## src/rtl/mem_port_arbiter.sv

```systemverilog
// Arbiter sharing one single-ported memory between instruction fetch and data access.
// Data wins ties unless fetch has been starved; a watchdog aborts stuck transactions.
module mem_port_arbiter #(
    parameter int unsigned ADDR_W     = 32,
    parameter int unsigned DATA_W     = 32,
    parameter int unsigned STARVE_MAX = 4,
    parameter int unsigned TIMEOUT    = 15
) (
    input  logic              clk,
    input  logic              rst_n,
    // Fetch port
    input  logic              if_req,
    input  logic [ADDR_W-1:0] if_addr,
    output logic [DATA_W-1:0] if_rdata,
    output logic              if_ack,
    // Data port
    input  logic              d_req,
    input  logic              d_we,
    input  logic [ADDR_W-1:0] d_addr,
    input  logic [DATA_W-1:0] d_wdata,
    output logic [DATA_W-1:0] d_rdata,
    output logic              d_ack,
    // Memory port
    output logic              mem_req,
    output logic              mem_we,
    output logic [ADDR_W-1:0] mem_addr,
    output logic [DATA_W-1:0] mem_wdata,
    input  logic [DATA_W-1:0] mem_rdata,
    input  logic              mem_ready,
    // Pipeline control
    output logic              stall_if,
    output logic              stall_mem,
    output logic              timeout_err
);

    localparam logic [3:0] StarveMax = 4'(STARVE_MAX);
    localparam logic [7:0] TimeoutLast = 8'(TIMEOUT - 1);

    typedef enum logic [1:0] {
        StIdle = 2'b00,
        StBusy = 2'b01,
        StResp = 2'b10
    } state_e;

    state_e state_q, state_d;

    logic              owner_data_q, owner_data_d;
    logic [3:0]        starve_q, starve_d;
    logic [7:0]        wd_q, wd_d;

    logic              mem_req_q, mem_req_d;
    logic              mem_we_q, mem_we_d;
    logic [ADDR_W-1:0] mem_addr_q, mem_addr_d;
    logic [DATA_W-1:0] mem_wdata_q, mem_wdata_d;

    logic [DATA_W-1:0] if_rdata_q, if_rdata_d;
    logic              if_ack_q, if_ack_d;
    logic [DATA_W-1:0] d_rdata_q, d_rdata_d;
    logic              d_ack_q, d_ack_d;
    logic              timeout_err_q, timeout_err_d;

    logic              grant_data;
    logic              complete;
    logic              abort;
    logic [DATA_W-1:0] resp_data;

    // Grant decision, only meaningful in IDLE.
    always_comb begin
        grant_data = 1'b0;
        if (d_req && (!if_req || (starve_q != StarveMax))) begin
            grant_data = 1'b1;
        end
    end

    // Completion decision, only meaningful in BUSY; mem_ready wins over the watchdog.
    always_comb begin
        complete = 1'b0;
        abort    = 1'b0;
        if (mem_ready) begin
            complete = 1'b1;
        end else if (wd_q == TimeoutLast) begin
            complete = 1'b1;
            abort    = 1'b1;
        end
    end

    // Stores and aborted transactions return zero.
    always_comb begin
        resp_data = mem_rdata;
        if (abort || (owner_data_q && mem_we_q)) begin
            resp_data = '0;
        end
    end

    always_comb begin
        state_d       = state_q;
        owner_data_d  = owner_data_q;
        starve_d      = starve_q;
        wd_d          = wd_q;
        mem_req_d     = mem_req_q;
        mem_we_d      = mem_we_q;
        mem_addr_d    = mem_addr_q;
        mem_wdata_d   = mem_wdata_q;
        if_rdata_d    = if_rdata_q;
        if_ack_d      = 1'b0;
        d_rdata_d     = d_rdata_q;
        d_ack_d       = 1'b0;
        timeout_err_d = timeout_err_q;

        unique case (state_q)
            StIdle: begin
                if (d_req || if_req) begin
                    owner_data_d = grant_data;
                    mem_req_d    = 1'b1;
                    wd_d         = '0;
                    state_d      = StBusy;
                    if (grant_data) begin
                        mem_we_d    = d_we;
                        mem_addr_d  = d_addr;
                        mem_wdata_d = d_wdata;
                        if (if_req && (starve_q != StarveMax)) begin
                            starve_d = starve_q + 4'd1;
                        end
                    end else begin
                        mem_we_d    = 1'b0;
                        mem_addr_d  = if_addr;
                        mem_wdata_d = '0;
                        starve_d    = '0;
                    end
                end
            end

            StBusy: begin
                if (complete) begin
                    mem_req_d = 1'b0;
                    wd_d      = '0;
                    state_d   = StResp;
                    if (owner_data_q) begin
                        d_rdata_d = resp_data;
                        d_ack_d   = 1'b1;
                    end else begin
                        if_rdata_d = resp_data;
                        if_ack_d   = 1'b1;
                    end
                    if (abort) begin
                        timeout_err_d = 1'b1;
                    end
                end else begin
                    wd_d = wd_q + 8'd1;
                end
            end

            StResp: begin
                state_d = StIdle;
            end

            default: begin
                state_d   = StIdle;
                mem_req_d = 1'b0;
                wd_d      = '0;
            end
        endcase
    end

    always_ff @(posedge clk or negedge rst_n) begin
        if (!rst_n) begin
            state_q       <= StIdle;
            owner_data_q  <= 1'b0;
            starve_q      <= '0;
            wd_q          <= '0;
            mem_req_q     <= 1'b0;
            mem_we_q      <= 1'b0;
            mem_addr_q    <= '0;
            mem_wdata_q   <= '0;
            if_rdata_q    <= '0;
            if_ack_q      <= 1'b0;
            d_rdata_q     <= '0;
            d_ack_q       <= 1'b0;
            timeout_err_q <= 1'b0;
        end else begin
            state_q       <= state_d;
            owner_data_q  <= owner_data_d;
            starve_q      <= starve_d;
            wd_q          <= wd_d;
            mem_req_q     <= mem_req_d;
            mem_we_q      <= mem_we_d;
            mem_addr_q    <= mem_addr_d;
            mem_wdata_q   <= mem_wdata_d;
            if_rdata_q    <= if_rdata_d;
            if_ack_q      <= if_ack_d;
            d_rdata_q     <= d_rdata_d;
            d_ack_q       <= d_ack_d;
            timeout_err_q <= timeout_err_d;
        end
    end

    assign mem_req     = mem_req_q;
    assign mem_we      = mem_we_q;
    assign mem_addr    = mem_addr_q;
    assign mem_wdata   = mem_wdata_q;
    assign if_rdata    = if_rdata_q;
    assign if_ack      = if_ack_q;
    assign d_rdata     = d_rdata_q;
    assign d_ack       = d_ack_q;
    assign timeout_err = timeout_err_q;

    // Stall releases in the RESP cycle so the stage advances with the ack.
    assign stall_if  = if_req & ~if_ack_q;
    assign stall_mem = d_req & ~d_ack_q;

endmodule

```

## config.mk

```make
export PLATFORM = ihp-sg13g2
export DESIGN_NAME = mem_port_arbiter
export DESIGN_NICKNAME = d
export VERILOG_FILES = /design/src/rtl/mem_port_arbiter.sv
export SDC_FILE = /design/constraint.sdc
export NUM_CORES = 1
export LEC_CHECK = 0
export BUFFER_PORTS_ARGS = -buffer_cell sg13g2_buf_1
export CAP_MARGIN = 20
export CORE_MARGIN = 20
export CORE_UTILIZATION = 30
export DETAILED_ROUTE_END_ITERATION = 16
export PLACE_DENSITY = 0.52
export SLEW_MARGIN = 20
export SYNTH_ARGS = -nofsm -noshare
export SYNTH_HDL_FRONTEND = slang
export SYNTH_SLANG_ARGS = --single-unit
```

## constraint.sdc

```tcl
create_clock -name clk -period 1.1 [get_ports clk]
set_input_delay 0.055 -clock clk [delete_from_list [all_inputs] [get_ports clk]]
set_output_delay 0.055 -clock clk [all_outputs]
set_load 0.01 [all_outputs]
```

==> impl_metrics.csv, run 1 <==
group,metric,value,unit
status,outcome,"complete, but fails checks",
status,violations,"max-fanout violations, negative setup slack",
synth,syn_nets,734,
sta,hold_ws,0.0151,ns
global_route,grt_max_degree,17,
run,drv_cap,0,
setup_path,crit_arrival,1.35,ns
clocking,cts_tree,"built",
synth,yosys.area.top_type,"dfrbpq_1",
sta,worst_pin_slew,0.231,ns
cells_and_area,fin_nets,1272,
clocking,cts_buffer_depth,3,
detailed_routing,viasPerCell,5.44,
min_path,holdCritPathClass,"in -> reg",
synth,synth_ff_type,"dfrbpq_1",
global_route,first_global_vias,6765,
detailed_routing,num_vias,6247,
synth,syn_inst,600,
sta,drv_fanout,1,
setup_path,crit_required,1.35,ns
setup_path,path_max_fanout,8,
sta,rsz0062_at_grt,"true",
power,ir_worst_vdd,15.4,mV
die,dieArea,58700,µm²
cells_and_area,area_delta_synth_final,53.7,%
synth,netlist_top_cells_count,"dfrbpq_1 (148), nand2_1 (77), o21ai_1 (75)",
die,tapCellCount,0,
placed_design,post-dp-hpwl,24.6,mm
global_route,grt_pass1_wl,51.1,mm
synth,synth_warnings,1,
synth,synth_most_common_cell,"dfrbpq_1",
die,rows,52,
sta,fin_tns_setup,-0.00422,ns
synth,ys_ff_latch,148,
clocking,root_buffer,"buf_8",
synth,yosysUniqueCellTypes,31,
clocking,clkTransAtPathRegs,0.03,ns
cells_and_area,layout-drive-gt1-share,0.0984,
sta,min_period_over_period,1.00,
sta,setup_viol_count_final,3,
cells_and_area,finalCoreUtilization,0.475,
cells_and_area,n_antenna_cell,0,
global_route,grtUsageTotal,0.0778,
global_route,grt-ovfl-total,0,
sta,slew-limit-headroom,0.908,
die,die_h,242,µm
sta,clock.fmax,0.907,GHz
detailed_routing,dr.first_iter.drc_count,286,
power,p_total,24.1,mW
placed_design,gp_congestion,0.581,
sta,slew_viol_final,0,
sta,min_period,1.10,ns
detailed_routing,routed_wl,35.4,mm
synth,synth-seq-area-share,0.591,
clocking,cts_buffers,49,
clocking,clock_sinks,148,
detailed_routing,wl_per_cell,30.9,µm
placed_design,buffer_ports.inserted,268,
sta,final.setup.worst_slack,-0.00230,ns
power,p_leak,1480,nW
clocking,clk_latency,0.37,ns
synth,syn_area_per_cell,20.5,µm²
sta,hold_viol,0,
setup_path,critPathLaunchType,"flop",
synth,synthTopCellsByArea,"dfrbpq_1 (59%), mux2_1 (9.5%), o21ai_1 (5.5%), nand2_1 (4.6%), a21o_1 (3.8%)",
sta,skew,0.00532,ns
die,start_util,0.309,
global_route,antenna_found_initial,0,
die,die_x,242,µm
die,core_area,39700,µm²
setup_path,crit_path_end_kind,"flop",
die,io_pins,269,
synth,synth_top_area_share,0.591,
detailed_routing,drc,0,
synth,synth_area,12300,µm²
setup_path,criticalPathCategory,"reg -> reg",
power,power_density,1280,nW/µm²
clocking,htreeDepth,5,
detailed_routing,drt_first_pass_iters,4,
detailed_routing,drt.antenna.violating_nets,0,
[repair_timing]
action,4_1_cts,5_1_grt
hold buffers,128,2
setup buffers,0,15
endpoints found under the setup margin,7,99
gates cloned,0,0
hold endpoints to repair,130,1
pin swaps,0,18
gates resized for setup,2,34
[layout make-up]
| class | count | area, µm² |
|---|---|---|
| clock buffers | 49 | 1500 |
| multi-input cells | 369 | 4060 |
| flip-flops and latches | 148 | 7250 |
| fillers | 2216 | 20800 |
| clock inverters | 12 | 65.3 |
| inverters | 41 | 223 |
| repair buffers | 529 | 5770 |
[per-stage QoR]
step / area (µm²) / instances / setup WS (ns)
detailed placement: 14800 / 942 / -0.0422
global route: 18900 / 1148 / -0.0912
global placement: 14800 / 942 / -0.0101
CTS: 18400 / 1131 / -0.00287
finish: 18900 / 1148 / -0.00230
floorplan: 12300 / 600 / 0.0547
[worst max-delay path, cell delays in order (launching register included)]
cell	delay, ns
dfrbpq_1	0.17
nand3b_1	0.10
o21ai_1	0.18
buf_8	0.15
buf_16	0.08
mux2_1	0.17
mux2_1	0.13
[cell usage in the layout, fill, tap and decap left out]
cell type / count
buf_1: 344
dfrbpq_1: 146
dlygate4sd3_1: 130
nand2_1: 77
o21ai_1: 75
mux2_1: 64
buf_8: 55
inv_1: 53
a21o_1: 37
and2_1: 36
a22oi_1: 33
buf_16: 24
buf_2: 18
a21oi_1: 9
buf_4: 7
nor2_1: 5
nand3_1: 5
nor2b_1: 4
or3_1: 4
a21oi_2: 3
nand3b_1: 3
and3_1: 2
or2_1: 2
dfrbpq_2: 2
nor4_2: 1
nand2b_1: 1
and2_2: 1
nor2_2: 1
nor3_2: 1
xnor2_1: 1
nor3_1: 1
nor4_1: 1
or4_1: 1
nand4_1: 1
[power breakdown]
part           internal, mW  switching (mW)
Clock                  4.34            1.92
Sequential             10.6           0.877
Combinational          3.09            3.30
Total                  18.0            6.10
[layer usage]
metal   vias up  GRT usage  wire length, µm
Metal5        -          0                7
Metal4        2    0.00126              596
Metal3       98      0.131            16600
Metal2     2879      0.185            18200
Metal1     3268          -                -
[final timing paths]
check                                          from                  endpoint  slack (ns)  depth (start not counted)
min reg2reg                mem_wdata[2]$_DFFE_PN0P_  mem_wdata[2]$_DFFE_PN0P_        0.28                          2
min in group asynchronous                     rst_n  if_rdata[21]$_DFFE_PN0P_        0.35                          3
min                                           d_req   starve_q[3]$_DFFE_PN0P_        0.02                          4
max in group asynchronous                     rst_n   if_rdata[5]$_DFFE_PN0P_        0.36                          5
max                         starve_q[3]$_DFFE_PN0P_  mem_addr[10]$_DFFE_PN0P_      -0.002                          6
max reg2reg                 starve_q[3]$_DFFE_PN0P_  mem_addr[10]$_DFFE_PN0P_      -0.002                          6
[sequential cells by signal, indices dropped and copies added, names as in the netlist]
signal and count:
d_ack 1, if_rdata 32, starve_q 4, wd_q 8, mem_addr 32, mem_wdata 32, owner_data_q 1, mem_req 1
if_ack 1, timeout_err 1, state_q 2, d_rdata 32, mem_we 1
[logic make-up (layout without fill, tap and decap cells)]
group           after synthesis  count (layout)  share of synthesized area
flops                       148             148                      0.591
buf+inv                      83             631                     0.0789
simple gates                147             147                      0.102
xor+xnor                      1               1                    0.00118
mux                          64              64                     0.0946
compound gates              157             157                      0.133
Power figures use the tool's default switching activity.
==> inputs of run 2 (changes only) <==
--- a/config.mk
+++ b/config.mk
@@ -7,11 +7,10 @@
 export LEC_CHECK = 0
 export BUFFER_PORTS_ARGS = -buffer_cell sg13g2_buf_1
 export CAP_MARGIN = 20
-export CORE_MARGIN = 20
+export CORE_MARGIN = 25
 export CORE_UTILIZATION = 30
 export DETAILED_ROUTE_END_ITERATION = 16
 export PLACE_DENSITY = 0.52
-export SLEW_MARGIN = 20
 export SYNTH_ARGS = -nofsm -noshare
 export SYNTH_HDL_FRONTEND = slang
 export SYNTH_SLANG_ARGS = --single-unit
==> run 2 against run 1 <==
Net effect: the flow finishes with violations (max-fanout violations); largest cell class unchanged; routed wire length fell by 1.1%; final cell count is 1.4% lower; largest power group unchanged; combinational power barely moved; non-clock buffer count is 16 lower; hold slack gained 0.0083 ns; critical path depth is 1 higher; count of clock-buffer cells in the layout did not move.
==> impl_metrics.csv, run 2 (synthesis gave the netlist of run 1 again) <==
group,metric,value,unit
sta,skew,0.0152,ns
cells_and_area,final_cell_mix,"buf_1 (326), dfrbpq_1 (148), dlygate4sd3_1 (130)",
placed_design,buffer_ports.inserted,268,
die,io_pins,269,
global_route,grt_max_degree,17,
die,die_x,252,µm
setup_path,crit_required,1.35,ns
min_path,hold_start,"mem_ready",
cells_and_area,finalCoreUtilization,0.460,
sta,slew-limit-headroom,0.910,
status,violations,"max-fanout violations",
setup_path,crit_path_end_kind,"flop",
setup_path,rrSetupSlack,0.03,ns
min_path,whs_path_depth,3,
setup_path,regToRegEndpoint,"mem_addr[28]$_DFFE_PN0P_",
status,outcome,"complete, but fails checks",
min_path,holdCritPathClass,"in -> reg",
sta,final.setup.worst_slack,0.0255,ns
die,dieArea,63700,µm²
sta,worst_pin_slew,0.226,ns
clocking,cts_tree,"built",
sta,clock.fmax,0.931,GHz
global_route,first_global_vias,6921,
placed_design,gp_congestion,0.595,
sta,setup_viol_count_final,0,
setup_path,path_max_fanout,8,
die,core_area,40400,µm²
sta,drv_fanout,1,
setup_path,criticalPathCategory,"reg -> reg",
setup_path,rr_worst_depth,7,
min_path,min_to,"timeout_err$_DFFE_PN0P_",
setup_path,crit_arrival,1.32,ns
sta,min_period,1.07,ns
detailed_routing,drc,0,
setup_path,reg2reg_from,"starve_q[3]$_DFFE_PN0P_",
detailed_routing,routed_wl,35.0,mm
sta,hold_viol,0,
sta,min_period_over_period,0.977,
clocking,htreeDepth,5,
global_route,grt-ovfl-total,0,
detailed_routing,dr.first_iter.drc_count,205,
placed_design,post-dp-hpwl,25.8,mm
detailed_routing,drt.antenna.violating_nets,0,
global_route,grt_pass1_wl,52.1,mm
die,start_util,0.304,
die,tapCellCount,0,
sta,slew_viol_final,0,
clocking,clock_sinks,148,
die,die_h,252,µm
cells_and_area,n_antenna_cell,0,
global_route,grtUsageTotal,0.0718,
clocking,cts_buffer_depth,3,
power,power_density,1300,nW/µm²
detailed_routing,num_vias,6152,
power,p_leak,1530,nW
detailed_routing,wl_per_cell,31.0,µm
setup_path,critPathLaunchType,"flop",
placed_design,post-place-ws,-0.0505,ns
clocking,clk_latency,0.37,ns
detailed_routing,drt_first_pass_iters,4,
clocking,clkTransAtPathRegs,0.03,ns
run,drv_cap,0,
cells_and_area,layout-drive-gt1-share,0.0998,
die,rows,53,
detailed_routing,viasPerCell,5.43,
global_route,antenna_found_initial,0,
clocking,root_buffer,"buf_8",
sta,rsz0062_at_grt,"true",
cells_and_area,final_common_cell,"buf_1",
cells_and_area,fin_nets,1256,
cells_and_area,area_delta_synth_final,51.4,%
power,ir_worst_vdd,26.0,mV
clocking,cts_buffers,49,
run 2: final cells by class:
class | instances | area, µm²
fill | 2281 | 21800
sequential | 148 | 7250
timing repair buffer | 513 | 5480
multi-input combinational | 369 | 4060
clock buffer | 49 | 1500
inverter | 41 | 223
clock inverter | 12 | 65.3
run 2: worst max-delay path by stage:
stage,from,to,slack [ns],cells past startpoint
2_1_floorplan,starve_q[0]$_DFFE_PN0P_,mem_addr[10]$_DFFE_PN0P_,0.05,7
3_3_place_gp,starve_q[0]$_DFFE_PN0P_,mem_addr[6]$_DFFE_PN0P_,-0.07,6
3_5_place_dp,starve_q[0]$_DFFE_PN0P_,mem_addr[5]$_DFFE_PN0P_,-0.05,6
4_1_cts,starve_q[3]$_DFFE_PN0P_,mem_addr[28]$_DFFE_PN0P_,0.02,7
5_1_grt,starve_q[0]$_DFFE_PN0P_,mem_addr[5]$_DFFE_PN0P_,-0.05,7
6_report,starve_q[3]$_DFFE_PN0P_,mem_addr[28]$_DFFE_PN0P_,0.03,7
run 2: worst max-delay path: stages, from the launching register on:
cell and delay (ns):
dfrbpq_1 0.17, nand3b_1 0.10, o21ai_1 0.10, buf_2 0.10
buf_1 0.11, buf_8 0.10, mux2_1 0.16, mux2_1 0.11
run 2: routing by layer:
metal	wire (µm)	vias up	global-route usage
Metal5	0	-	0
Metal1	-	3230	-
Metal3	17800	36	0.130
Metal2	17000	2886	0.159
Metal4	225	0	0
run 2: stage by stage:
| step | setup TNS (ns) | instances | cell area [µm²] | total power [mW] | hold WS (ns) |
|---|---|---|---|---|---|
| finish | 0 | 1132 | 18600 | 24.1 | 0.0234 |
| global route | -0.645 | 1132 | 18600 | 25.4 | 0.0318 |
| CTS | 0 | 1129 | 18500 | 24.3 | 0.00660 |
| detailed placement | -1.06 | 937 | 14800 | 17.6 | 0.226 |
| global placement | -1.67 | 937 | 14800 | 17.5 | 0.220 |
| floorplan | 0 | 600 | 12300 | 14.8 | 0.152 |
run 2: power breakdown:
part / switching [mW] / internal [mW]
Clock: 1.95 / 4.34
Combinational: 3.28 / 3.11
Sequential: 0.829 / 10.6
run 2: repair_timing:
item	4_1_cts	5_1_grt
endpoints found under the hold margin	130	0
setup buffers	1	3
pin swaps	1	3
setup endpoints to repair	42	66
hold buffers	130	0
resized for setup	1	5
